<file path="config.mk">
export PLATFORM = asap7
export DESIGN_NAME = piled_array_splitter_stream
export DESIGN_NICKNAME = d
export VERILOG_FILES = /design/src/rtl/piled_array_splitter_stream.sv
export SDC_FILE = /design/constraint.sdc
export NUM_CORES = 1
export LEC_CHECK = 0
export ABC_AREA = 0
export ABC_CLOCK_PERIOD_IN_PS = 670
export BUFFER_PORTS_ARGS = -buffer_cell BUFx2_ASAP7_75t_R
export CAP_MARGIN = 10
export CORE_ASPECT_RATIO = 0.9
export CORE_MARGIN = 1
export CORE_UTILIZATION = 45
export CORNER = TC
export CTS_CLUSTER_DIAMETER = 25
export CTS_CLUSTER_SIZE = 40
export DETAILED_ROUTE_END_ITERATION = 16
export MAX_ROUTING_LAYER = M5
export PLACE_DENSITY = 0.7
export SYNTH_ARGS = -nofsm -noshare
export SYNTH_HDL_FRONTEND = slang
export SYNTH_SLANG_ARGS = --single-unit
</file>
<file path="constraint.sdc">
# times in ps, capacitances in fF
create_clock -name clk -period 670 [get_ports clk]
set_clock_uncertainty 20 [all_clocks]
set_input_delay 67 -clock clk [delete_from_list [all_inputs] [get_ports clk]]
set_output_delay 67 -clock clk [all_outputs]
set_load 2 [all_outputs]
</file>
<file path="src/rtl/piled_array_splitter_stream.sv">
// Splits one piled word of NELEM interleaved elements into per-channel lane groups.
// Latency: group 0 of a word accepted at cycle T is presented at T+1; one group per cycle.
// Backpressure: valid/ready on both sides; outputs hold while stalled, next word accepted on the last group.
module piled_array_splitter_stream #(
    parameter int ELEM_W = 8,
    parameter int MAX_CH = 4,
    parameter int NELEM  = 12
) (
    input  logic                      clk,
    input  logic                      rst_n,
    input  logic                      flush,
    input  logic [2:0]                ch_num,
    input  logic [NELEM*ELEM_W-1:0]   in_data,
    input  logic                      in_valid,
    output logic                      in_ready,
    output logic [MAX_CH*ELEM_W-1:0]  out_data,
    output logic [MAX_CH-1:0]         out_mask,
    output logic                      out_last,
    output logic                      out_valid,
    input  logic                      out_ready
);

    localparam int CH_W = $clog2(MAX_CH + 1);
    localparam int G_W  = $clog2(NELEM + 1);

    typedef enum logic {IDLE, EMIT} state_t;

    state_t                  state_q, state_d;
    logic [NELEM*ELEM_W-1:0] word_q;
    logic [CH_W-1:0]         ch_q, ch_legal;
    logic [G_W-1:0]          g_q;
    logic                    last_q;
    logic                    accept, advance;

    function automatic int groups_for(input logic [CH_W-1:0] ch);
        int n;
        n = NELEM;
        for (int c = 1; c <= MAX_CH; c++) begin
            if (int'(ch) == c) n = (NELEM + c - 1) / c;
        end
        return n;
    endfunction

    always_comb begin
        if (ch_num == 3'd0)
            ch_legal = CH_W'(1);
        else if (32'(ch_num) > MAX_CH)
            ch_legal = CH_W'(MAX_CH);
        else
            ch_legal = CH_W'(ch_num);
    end

    assign accept  = in_valid & in_ready;
    assign advance = out_valid & out_ready & ~last_q & ~flush;

    always_ff @(posedge clk or negedge rst_n) begin
        if (!rst_n) state_q <= IDLE;
        else        state_q <= state_d;
    end

    always_comb begin
        state_d = state_q;
        if (flush) begin
            state_d = IDLE;
        end else begin
            case (state_q)
                IDLE:    if (accept) state_d = EMIT;
                EMIT:    if (out_ready && last_q) state_d = in_valid ? EMIT : IDLE;
                default: state_d = IDLE;
            endcase
        end
    end

    // Word, channel count, group index and last flag move together so out_last stays registered.
    always_ff @(posedge clk or negedge rst_n) begin
        if (!rst_n) begin
            word_q <= '0;
            ch_q   <= '0;
            g_q    <= '0;
            last_q <= 1'b0;
        end else if (flush) begin
            word_q <= '0;
            g_q    <= '0;
            last_q <= 1'b0;
        end else if (accept) begin
            word_q <= in_data;
            ch_q   <= ch_legal;
            g_q    <= '0;
            last_q <= (groups_for(ch_legal) == 1);
        end else if (advance) begin
            g_q    <= g_q + G_W'(1);
            last_q <= (int'(g_q) + 2 == groups_for(ch_q));
        end else if (out_valid && out_ready) begin
            last_q <= 1'b0;
        end
    end

    always_comb begin
        int idx;
        out_valid = (state_q == EMIT);
        out_last  = out_valid & last_q;
        in_ready  = ~flush & ((state_q == IDLE) | (out_valid & out_ready & last_q));
        out_data  = '0;
        out_mask  = '0;
        for (int c = 0; c < MAX_CH; c++) begin
            idx = int'(g_q) * int'(ch_q) + c;
            if (out_valid && c < int'(ch_q) && idx < NELEM) begin
                out_mask[c] = 1'b1;
                for (int e = 0; e < NELEM; e++) begin
                    if (idx == e) out_data[c*ELEM_W +: ELEM_W] = word_q[e*ELEM_W +: ELEM_W];
                end
            end
        end
    end

endmodule

</file>
Word-level counts from Yosys, hierarchy flattened
Index checks and enable logic that the tools add are counted.
{"block": "classes", "addsub": 5, "n_mul": 1, "magnitude_cmp": 9, "n_eq_ne": 52, "n_mux": 83, "bitwise": 11, "reduce_logical": 19}
{"operator": "$mux W8", "n": 52}
{"operator": "$eq A32 B4 Y1 const B", "n": 12}
{"operator": "$eq A32 B5 Y1 const B", "n": 12}
{"operator": "$mux W32", "n": 9}
{"operator": "$eq A32 B3 Y1 const B", "n": 6}
{"operator": "$mux W96", "n": 2}
{"operator": "$eq A32 B2 Y1 const B", "n": 4}
{"operator": "$logic_not A32 Y1", "n": 4}
{"operator": "$lt A32 B5 Y1 const B", "n": 3}
{"operator": "$add A32 B2 Y32 const B", "n": 1}
{"operator": "$add A32 B3 Y32 const B", "n": 1}
{"operator": "$eq A6 B32 Y1", "n": 1}
{"operator": "$eq A8 B3 Y1 const B", "n": 4}
{"operator": "$eq A8 B4 Y1 const B", "n": 4}
{"operator": "$mux W4", "n": 5}
{"operator": "$eq A3 B3 Y1 const B", "n": 6}
{"operator": "$eq A8 B2 Y1 const B", "n": 2}
{"operator": "$mux W1", "n": 12}
{"operator": "$logic_and A1 B1 Y1", "n": 10}
{"operator": "$add A7 B2 Y8 const B", "n": 1}
{"operator": "$eq A8 B1 Y1 const B", "n": 1}
{"operator": "$lt A8 B4 Y1 const B", "n": 1}
{"operator": "$and A1 B1 Y1", "n": 7}
{"operator": "$mul A4 B3 Y7", "n": 1}
{"operator": "other kinds (14)", "n": 19}
{"block": "totals", "register_bits": 105, "word_cells": 185}

Longest topological paths before layout
Gate-level depths: netlist of the first run.
{"block": "logic_depth", "ltp_word": 16, "ltp_mapped": 15, "depth_no_buf": 12}

Worst setup path after synthesis of the first run
OpenSTA, ideal clock, no wires.
{"block": "synth_path", "kind": "register -> output", "start": "reg ch_q[1]", "end": "out out_data[2]", "arrival_time_ps": 626.8, "required_ps": 583.0, "path_slack_ps": -43.8, "path_stages_with_launch": 15, "path_buffers": 3, "cell_sequence": "DFFASRHQNx1 -> BUFx3 -> BUFx2 -> NOR2x1 -> FAx1 -> FAx1 -> XNOR2x2 -> AO221x1 -> OA31x2 -> AO31x2 -> NAND3x2 -> BUFx6f -> OA22x2 -> OA31x2 -> OA31x2"}
{"block": "synth_between", "elab_chain_cells": 15, "word_cells_on_any_way": 30}
{"item": "from (decl)", "line_no": "30", "text": "logic [CH_W-1:0] ch_q, ch_legal;"}
{"item": "from (signal assigned)", "line_no": "87", "text": "ch_q <= ch_legal;"}
{"item": "$mul A4 B3 Y7", "line_no": "106", "text": "idx = int'(g_q) * int'(ch_q) + c;"}
{"item": "$logic_not A32 Y1", "line_no": "110", "text": "if (idx == e) out_data[c*ELEM_W +: ELEM_W] = word_q[e*ELEM_W +: ELEM_W];"}
{"item": "$mux W8 (12 in a row)", "line_no": "110"}
{"item": "$mux W8 *", "line_no": "107", "text": "if (out_valid && c < int'(ch_q) && idx < NELEM) begin"}
{"item": "to (decl)", "line_no": "16", "text": "output logic [MAX_CH*ELEM_W-1:0] out_data,"}
Mark *: on every way between the ends. The rest lies on a longest branch, timed or not.

Worst setup path after layout of the first run
{"block": "layout_path", "start": "reg g_q[2]", "end": "out out_data[0]"}
{"block": "layout_between", "elab_chain_cells": 15, "word_cells_on_any_way": 28}
{"item": "from (decl)", "line_no": "31", "text": "logic [G_W-1:0] g_q;"}
{"item": "from (signal assigned)", "line_no": "91", "text": "g_q <= g_q + G_W'(1);"}
{"item": "$mul A4 B3 Y7 *", "line_no": "106"}
{"item": "$logic_not A32 Y1", "line_no": "110"}
{"item": "$mux W8 (12 in a row)", "line_no": "110"}
{"item": "$mux W8 *", "line_no": "107"}
Marks and branches as above.

==> results.md, run 1 <==
- Status: finished with violations
- Failing checks: negative setup slack
- Crit path top cell by count: BUFx3
- Commonest non-fill, non-tap cell in the layout: BUFx2
- Reg-to-reg endpoint: word_q[85]$_DFFE_PN0P_
- Max-slew headroom: 0.127
- Worst vdd ir: 0.00128 V
- CTS tree: built
- Finished Cell Area: 154 sq um
- # DRC: 0
- Worst path required time: 583 ps
- Sequential Power Share: 0.407
- CP Class: flip-flop to primary output
- Internal: between 0.0002 and 0.00025 W
- Post-DP HPWL: 2.49 mm
- TritonCTS Buffers: 9
- R2R depth: 6
- ANT cells: 0
- Synth area leaders: DFFASRHQNx1, OA211x2, NAND2x1, OA22x2, OA222x2
- Routed Wire Length: 3.74 mm
- Largest net degree at the start of global routing: 121
- Vias: 11100
- Min-delay worst type: input port to flip-flop
- CP Max Fanout: 11
- FF-to-FF setup slack: ~180 ps
- Max-cap violations: 0
- Critical Path Stages: 15
- Kind of end point of the critical path: primary output
- Combinational power share: 0.318
- Htree depth: 3
- Synth top area share: 0.336
- Worst R2R Start: out_valid$_DFF_PN0_
- Fin util: 0.596
- CP bufs+invs: 4
- Clock Tree Root: BUFx4
- Setup WS pre-CTS: -6.27 ps
- Fin. Hold Viols: 0
- Placement Cell Area: between 100 and 150 sq um
- # rows: 56
- Fillcell total: approximately 1300
- Sw frac: 0.406
- Slowest CP cell: DFFASRHQNx1
- Gp weighted congestion: 0.742
- Area grow syn2layout: 29.8%
- Peak per-stage delay on the critical path: 66 ps
- Synthesized area: 119 sq um
- Pwr/cell area: 2490 nW/um^2
- 1st-pass router iterations: 4
- Dominant cell type by area after synthesis: DFFASRHQNx1
- Synthesized flop and latch total: 105
- Simple-gate portion of the synthesized area: 0.172
- ANT nets after route: 0
- Max Freq: 1.43 GHz
- Setup crit start: g_q[2]$_DFFE_PN0P_
- Grt total ovfl: 0
- Starting DRT DRC Count: 289
- Wirelength per Cell: about 2.9 microns
- Pleak: ~140 nW
- Crit-path cells: BUFx3 -> XNOR2x1 -> AND3x4 -> INVx4 -> FAx1 -> XNOR2x2 -> AO221x1 -> OA31x2 -> OA211x2 -> NAND2x2 -> BUFx6f -> OA22x2 -> AND5x2 -> AOI221x1 -> BUFx3
- Clock power frac: 0.275
- Setup crit end: out_data[0]
- Max clock buf depth: 2
- Net switching power: 0.000155 W
- Asr flop ratio synth: 1.00
- Clock period minus worst slack: 702 ps
- Post-synthesis cell type count: 46
- CP startpoint kind: flip-flop
- Top FF cell, synth: DFFASRHQNx1
- Total power: around 0.00038 W
- Xor-xnor portion of the synthesized cell area: 0.0151
- Crit path max-delay family: compound AO/OA/AOI/OAI gates
- First-pass GRT wire length: 5.47 mm
- Io pins: 143
- RSZ-0062 raised after global routing: yes
- Actual slew at the worst max-slew pin: 279 ps
- Post-synthesis instance total: 802
- Full die area: 332 sq um
- Core Region: 258 sq um
- Initial Utilization: 0.459
- Chip Height: about 17 microns
- Number of global-route vias before repair: just over 9000
- Avg Inst Size Synth: 0.148 sq um
- CTS clk-pin slew, worst paths: 37 ps
- Most frequent cells in the layout: BUFx2, DFFASRHQNx1, TIEHIx1
- Port Buffers: 142
- Yosys warns: 1
- Setup-failing EPs final: 32
- Final worst-path cycle share: 1.05
- Chip width: approximately 19 microns
- Clk sinks: 105
- Final #Nets: 1287
- Vias/cell: 8.53
- Combinational family with the most area after synthesis: compound AO/OA/AOI/OAI gates
- Setup ws final: -31.6 ps
- Fraction of layout cells with a size suffix above 1: 0.562
- Register area share after synthesis: 0.336
- Crit path arrival time: 615 ps
- Worst skew pair latency: 73 ps
- Post-synthesis compound-gate area fraction: 0.400
- Gr usage total: 0.173
- Adder-cell share of the synthesized area: 0.00676
- Fin. max-slew vios: 0
[worst reg2reg max path, delay by kind of cell (launching register included)]
family,cells,stage delay [ps]
compound gates,2,165
simple gates,2,105
flops,1,91
buf+inv,2,86
[power by group through the flow]
stage	clock [W]	sequential, W	combinational [W]
6_report	0.000105	0.000156	0.000122
5_1_grt	0.000111	0.000156	0.000126
4_1_cts	0.000106	0.000155	0.000114
3_5_place_dp	0	0.000158	0.000102
3_3_place_gp	0	0.000158	0.000101
2_1_floorplan	0	0.000152	0.0000801
[logic make-up after synthesis]
kind of cell / Yosys count
other: 1
AOI/OAI and AO/OA: 353
buffers and inverters: 115
and+or+nand+nor: 212
xor gates and xnor gates: 11
adders and majority gates: 5
DFF: 105
[cell usage after synthesis, types with 3 or more instances]
cell,n
OA211x2,103
OA22x2,52
BUFx6f,8
AOI211x1,3
XNOR2x2,6
OR4x1,5
AND3x1,26
INVx1,36
OR3x1,12
BUFx4f,3
NOR2x2,3
OR2x2,20
DFFASRHQNx1,105
OA31x2,7
AOI21x1,18
AO21x1,27
AND4x1,7
BUFx2,52
XOR2x2,3
MAJx2,3
AOI221x1,8
NAND2x1,97
NOR2x1,13
AND2x2,14
AND5x1,5
BUFx3,14
AO211x2,4
AO32x1,3
NAND3x2,5
OA222x2,37
OA21x2,28
OAI22x1,30
AO221x1,5
AO31x2,4
OAI21x1,21
[registers in the layout (all words and copies together), names as in the netlist]
signal / cells
ch_q: 3
g_q: 4
last_q: 1
out_valid: 1
word_q: 96
[per-layer routing]
metal  track usage  routed length (microns)  share of wire
M4          0.0565                      617           0.16
M2           0.334                     1370           0.37
M7               -                        0              0
M3           0.235                     1650           0.44
M6               -                        0              0
M5          0.0286                      102          0.027
[what timing repair did]
action | in CTS | in global routing
hold buffers | 60 | 35
setup endpoints to repair | 33 | 35
hold endpoints to repair | 60 | 35
resized for setup | 82 | 7
pin swaps | 45 | 16
setup buffers | 39 | 10
cloned | 16 | 0
[stage by stage]
| stage | cells | hold WS [ps] | TNS [ps] |
|---|---|---|---|
| after floorplan | 906 | 25.8 | -143 |
| after global placement | 1122 | 68.7 | 0 |
| after detailed placement | 1122 | 69.4 | -21.6 |
| after CTS | 1253 | 0.0489 | -644 |
| after global routing | 1298 | 0.0872 | -1275 |
| final | 1298 | 3.97 | -665 |
[worst min-delay path by stage]
stage,end,slack [ps],cells after the start,startpoint
global route,word_q[86]$_DFFE_PN0P_,0.09,2,in_data[86]
floorplan,ch_q[0]$_DFFE_PN0P_,26,0,rst_n
global placement,word_q[0]$_DFFE_PN0P_,69,2,word_q[0]$_DFFE_PN0P_
finish,word_q[73]$_DFFE_PN0P_,4,2,in_data[73]
CTS,word_q[13]$_DFFE_PN0P_,0.05,2,in_data[13]
detailed placement,word_q[0]$_DFFE_PN0P_,69,2,word_q[0]$_DFFE_PN0P_
[layout make-up]
type,count,area [sq um],share of cell area
inverter,38,1.78,0.0116
clock inverter,6,1.11,0.00720
sequential,105,39.8,0.259
timing repair buffer,332,28.7,0.186
tap,112,3.27,0.0212
tie,105,4.59,0.0298
multi-input combinational,590,73.7,0.479
clock buffer,10,0.991,0.00644
Power figures use the tool's default switching activity.
==> run 2: changes to the inputs <==
--- a/config.mk
+++ b/config.mk
@@ -6,7 +6,7 @@
 export NUM_CORES = 1
 export LEC_CHECK = 0
 export ABC_AREA = 0
-export ABC_CLOCK_PERIOD_IN_PS = 670
+export ABC_CLOCK_PERIOD_IN_PS = 590
 export BUFFER_PORTS_ARGS = -buffer_cell BUFx2_ASAP7_75t_R
 export CAP_MARGIN = 10
 export CORE_ASPECT_RATIO = 0.9
==> constraint.sdc (replaced) <==
# times in ps, capacitances in fF
create_clock -name clk -period 590 [get_ports clk]
set_clock_uncertainty 20 [all_clocks]
set_input_delay 59 -clock clk [delete_from_list [all_inputs] [get_ports clk]]
set_output_delay 59 -clock clk [all_outputs]
set_load 2 [all_outputs]
==> run 2 against run 1 <==
Net effect:
- the run ends with negative hold slack, negative setup slack unresolved
- setup slack got worse by 63 ps
- routed wire length is 3.9% lower
- cell count grew 1.4%
- global-route usage down 0.51 points
- design area increased by 0.34%
- count of clock-buffer cells in the layout rose by 1
- combinational power up 16%
- critical path depth did not move
- core utilization up 0.20 points
- worst hold slack worse by 7.1 ps
- sequential power up 13%
- via count shrank 1.8%
- critical endpoint is now out_data[9]
==> results.md, run 2 (same netlist as run 1, synthesis figures left out) <==
- Crit path arrival time: 606 ps (-9 ps)
- ANT nets after route: 0 (unchanged)
- Htree depth: 3 (unchanged)
- Kind of end point of the critical path: primary output
- CTS clk-pin slew, worst paths: 32 ps (-5 ps)
- Grt total ovfl: 0 (unchanged)
- Final #Nets: 1305 (+1.4%)
- Gr usage total: 0.168 (-0.00512)
- Final worst-path cycle share: 1.16
- Max Freq: 1.46 GHz
- # DRC: 0 (unchanged)
- Min-delay worst type: input port to async pin
- Hold_ws: -3.13 ps (-7.11 ps)
- Initial Utilization: 0.459 (unchanged)
- Setup-failing EPs final: 36 (+13%)
- Gp weighted congestion: 0.737 (-0.63%)
- Status: finished with violations
- Max-cap violations: 0 (unchanged)
- Register bank with the most flops: word_q
- Max reg flops: 96 (unchanged)
- Actual slew at the worst max-slew pin: 291 ps (+11.7 ps)
- Wirelength per Cell: 2.73 microns (-5.2%)
- R2R depth: 7 (+1)
- Vias: 10900 (-1.8%)
- Pwr/cell area: 2840 nW/um^2 (+14%)
- Non-Filler Instances: 1316 (+1.4%)
- Pleak: 141 nW (+1.6%)
- Max clock buf depth: 2 (unchanged)
- 1st-pass router iterations: 4 (unchanged)
- Routed Wire Length: 3.59 mm (-3.9%)
- Setup ws final: -95.1 ps (-63.5 ps)
- Placed Cells: 1176 (+4.8%)
- Post-DP HPWL: 2.58 mm (+3.7%)
- CP Class: flip-flop to primary output
- Worst R2R Start: out_valid$_DFF_PN0_
- Reg-to-reg endpoint: word_q[1]$_DFFE_PN0P_
- Slowest CP cell: DFFASRHQNx1
- Most frequent cells in the layout: BUFx2, DFFASRHQNx1, TIEHIx1
- Number of global-route vias before repair: 9468 (+1.8%)
- Placement Cell Area: 140 sq um (+3.8%)
- Core Region: 258 sq um (unchanged)
- Commonest non-fill, non-tap cell in the layout: BUFx2
- Clk sinks: 105 (unchanged)
- Chip Height: 17.4 microns (unchanged)
- Largest net degree at the start of global routing: 106 (-12%)
- TritonCTS Buffers: 9 (unchanged)
- Area grow syn2layout: 30.3%
- FF-to-FF setup slack: 115 ps (-66 ps)
- Worst vdd ir: 0.00146 V (+15%)
- CTS tree: built
- Max-slew headroom: 0.0900 (-0.0365)
- Fraction of layout cells with a size suffix above 1: 0.571 (+0.00820)
- Total power: 0.000438 W (+15%)
- Finished Cell Area: 154 sq um (+0.34%)
- Worst path required time: 511 ps (-72 ps)
- ANT cells: 0 (unchanged)
- Peak per-stage delay on the critical path: 75 ps (+9 ps)
- CP startpoint kind: flip-flop
- Failing checks: negative hold slack, negative setup slack
- Clock Tree Root: BUFx4
- Worst skew pair latency: 72 ps (about the same)
- # rows: 56 (unchanged)
- Setup crit end: out_data[9]
- Clock period minus worst slack: about 700 ps
- CP Max Fanout: 8 (-3)
- Chip width: 19.1 microns (unchanged)
- Setup crit start: ch_q[1]$_DFFE_PN0P_
- Fin. max-slew vios: 0 (unchanged)
- Regs by FF count: word_q x96, g_q x4, ch_q x3
- Fin. Hold Viols: 1 (+1)
- Vias/cell: 8.27 (-3.1%)
- RSZ-0062 raised after global routing: yes
- Port Buffers: 142 (unchanged)
- Crit-path cells: NOR2x2 -> FAx1 -> BUFx3 -> FAx1 -> XNOR2x2 -> AO221x1 -> OA31x2 -> BUFx4f -> NAND2x2 -> AO211x2 -> BUFx6f -> OA222x2 -> AND4x1 -> AOI21x1 -> BUFx2
- Io pins: 143 (unchanged)
- Crit path top cell by count: FAx1
- First-pass GRT wire length: 5.35 mm (-2.2%)
- Starting DRT DRC Count: 390 (+35%)
- Full die area: 332 sq um (unchanged)
[run 2: changes by cell type in the layout (fill, tap and decap cells not counted), moves of 2 or more]
cell / delta
AND5x1: +2
AND5x2: -2
BUFx2: +12
BUFx3: +9
BUFx6f: +2
INVx1: -3
INVx2: +3
NAND3x2: -2
OR5x1: +2
OR5x2: -2
[run 2: worst min-delay path by stage]
stage                           from                      to  slack (ps)  cells after the start
3_5_place_dp   word_q[0]$_DFFE_PN0P_   word_q[0]$_DFFE_PN0P_          70                      2
3_3_place_gp   word_q[1]$_DFFE_PN0P_   word_q[1]$_DFFE_PN0P_          70                      2
4_1_cts                  in_data[36]  word_q[36]$_DFFE_PN0P_           8                      3
2_1_floorplan                  rst_n     ch_q[0]$_DFFE_PN0P_          18                      0
6_report                       rst_n  word_q[87]$_DFFE_PN0P_          -3                      3
5_1_grt                  in_data[10]  word_q[10]$_DFFE_PN0P_           5                      3
[run 2: critical path: cells and delay by family (launching register included)]
kind,cells,cell delay (ps)
AOI/OAI and AO/OA,5,157
buffers and inverters,4,102
adders and majority gates,2,83
DFF,1,75
and+or+nand+nor,3,68
xor gates and xnor gates,1,45
[run 2: routing by layer]
layer / track usage / vias up / routed length, microns
M1: - / 3780 / -
M2: 0.337 / 5924 / 1380
M3: 0.229 / 1080 / 1580
M4: 0.0492 / 98 / 567
M5: 0.0190 / 0 / 61
M6: - / 0 / 0
M7: - / - / 0
[run 2: where the power goes]
part           internal (W)  total, W  switching, W
logic             0.0000725  0.000142     0.0000694
registers          0.000151  0.000176     0.0000253
clock network     0.0000424  0.000120     0.0000773
[run 2: what timing repair did]
item	CTS	global route
gates resized for setup	75	15
hold buffers	99	0
cloned	12	0
setup buffers	6	7
endpoints found under the setup margin	36	36
endpoints found under the hold margin	105	0
pin swaps	18	20
[run 2: cell type report]
cell class | instances | area [sq um]
multi-input cells | 586 | 72.4
fillers | 1289 | 104
flip-flops and latches | 105 | 39.8
tie cells | 105 | 4.59
inverters | 38 | 1.82
repair buffers | 354 | 30.5
well taps | 112 | 3.27
clock buffers | 11 | 1.20
clock inverters | 5 | 0.758
[run 2: per-stage QoR]
stage / util / setup slack [ps] / TNS [ps] / hold slack (ps)
finish: 0.598 / -95.1 / -2907 / -3.13
global placement: 0.541 / -26.8 / -589 / 70.1
global route: 0.598 / -113 / -3607 / 4.93
CTS: 0.594 / -93.1 / -2886 / 8.36
detailed placement: 0.541 / -35.2 / -793 / 70.2
floorplan: - / -81.6 / -2385 / 17.8
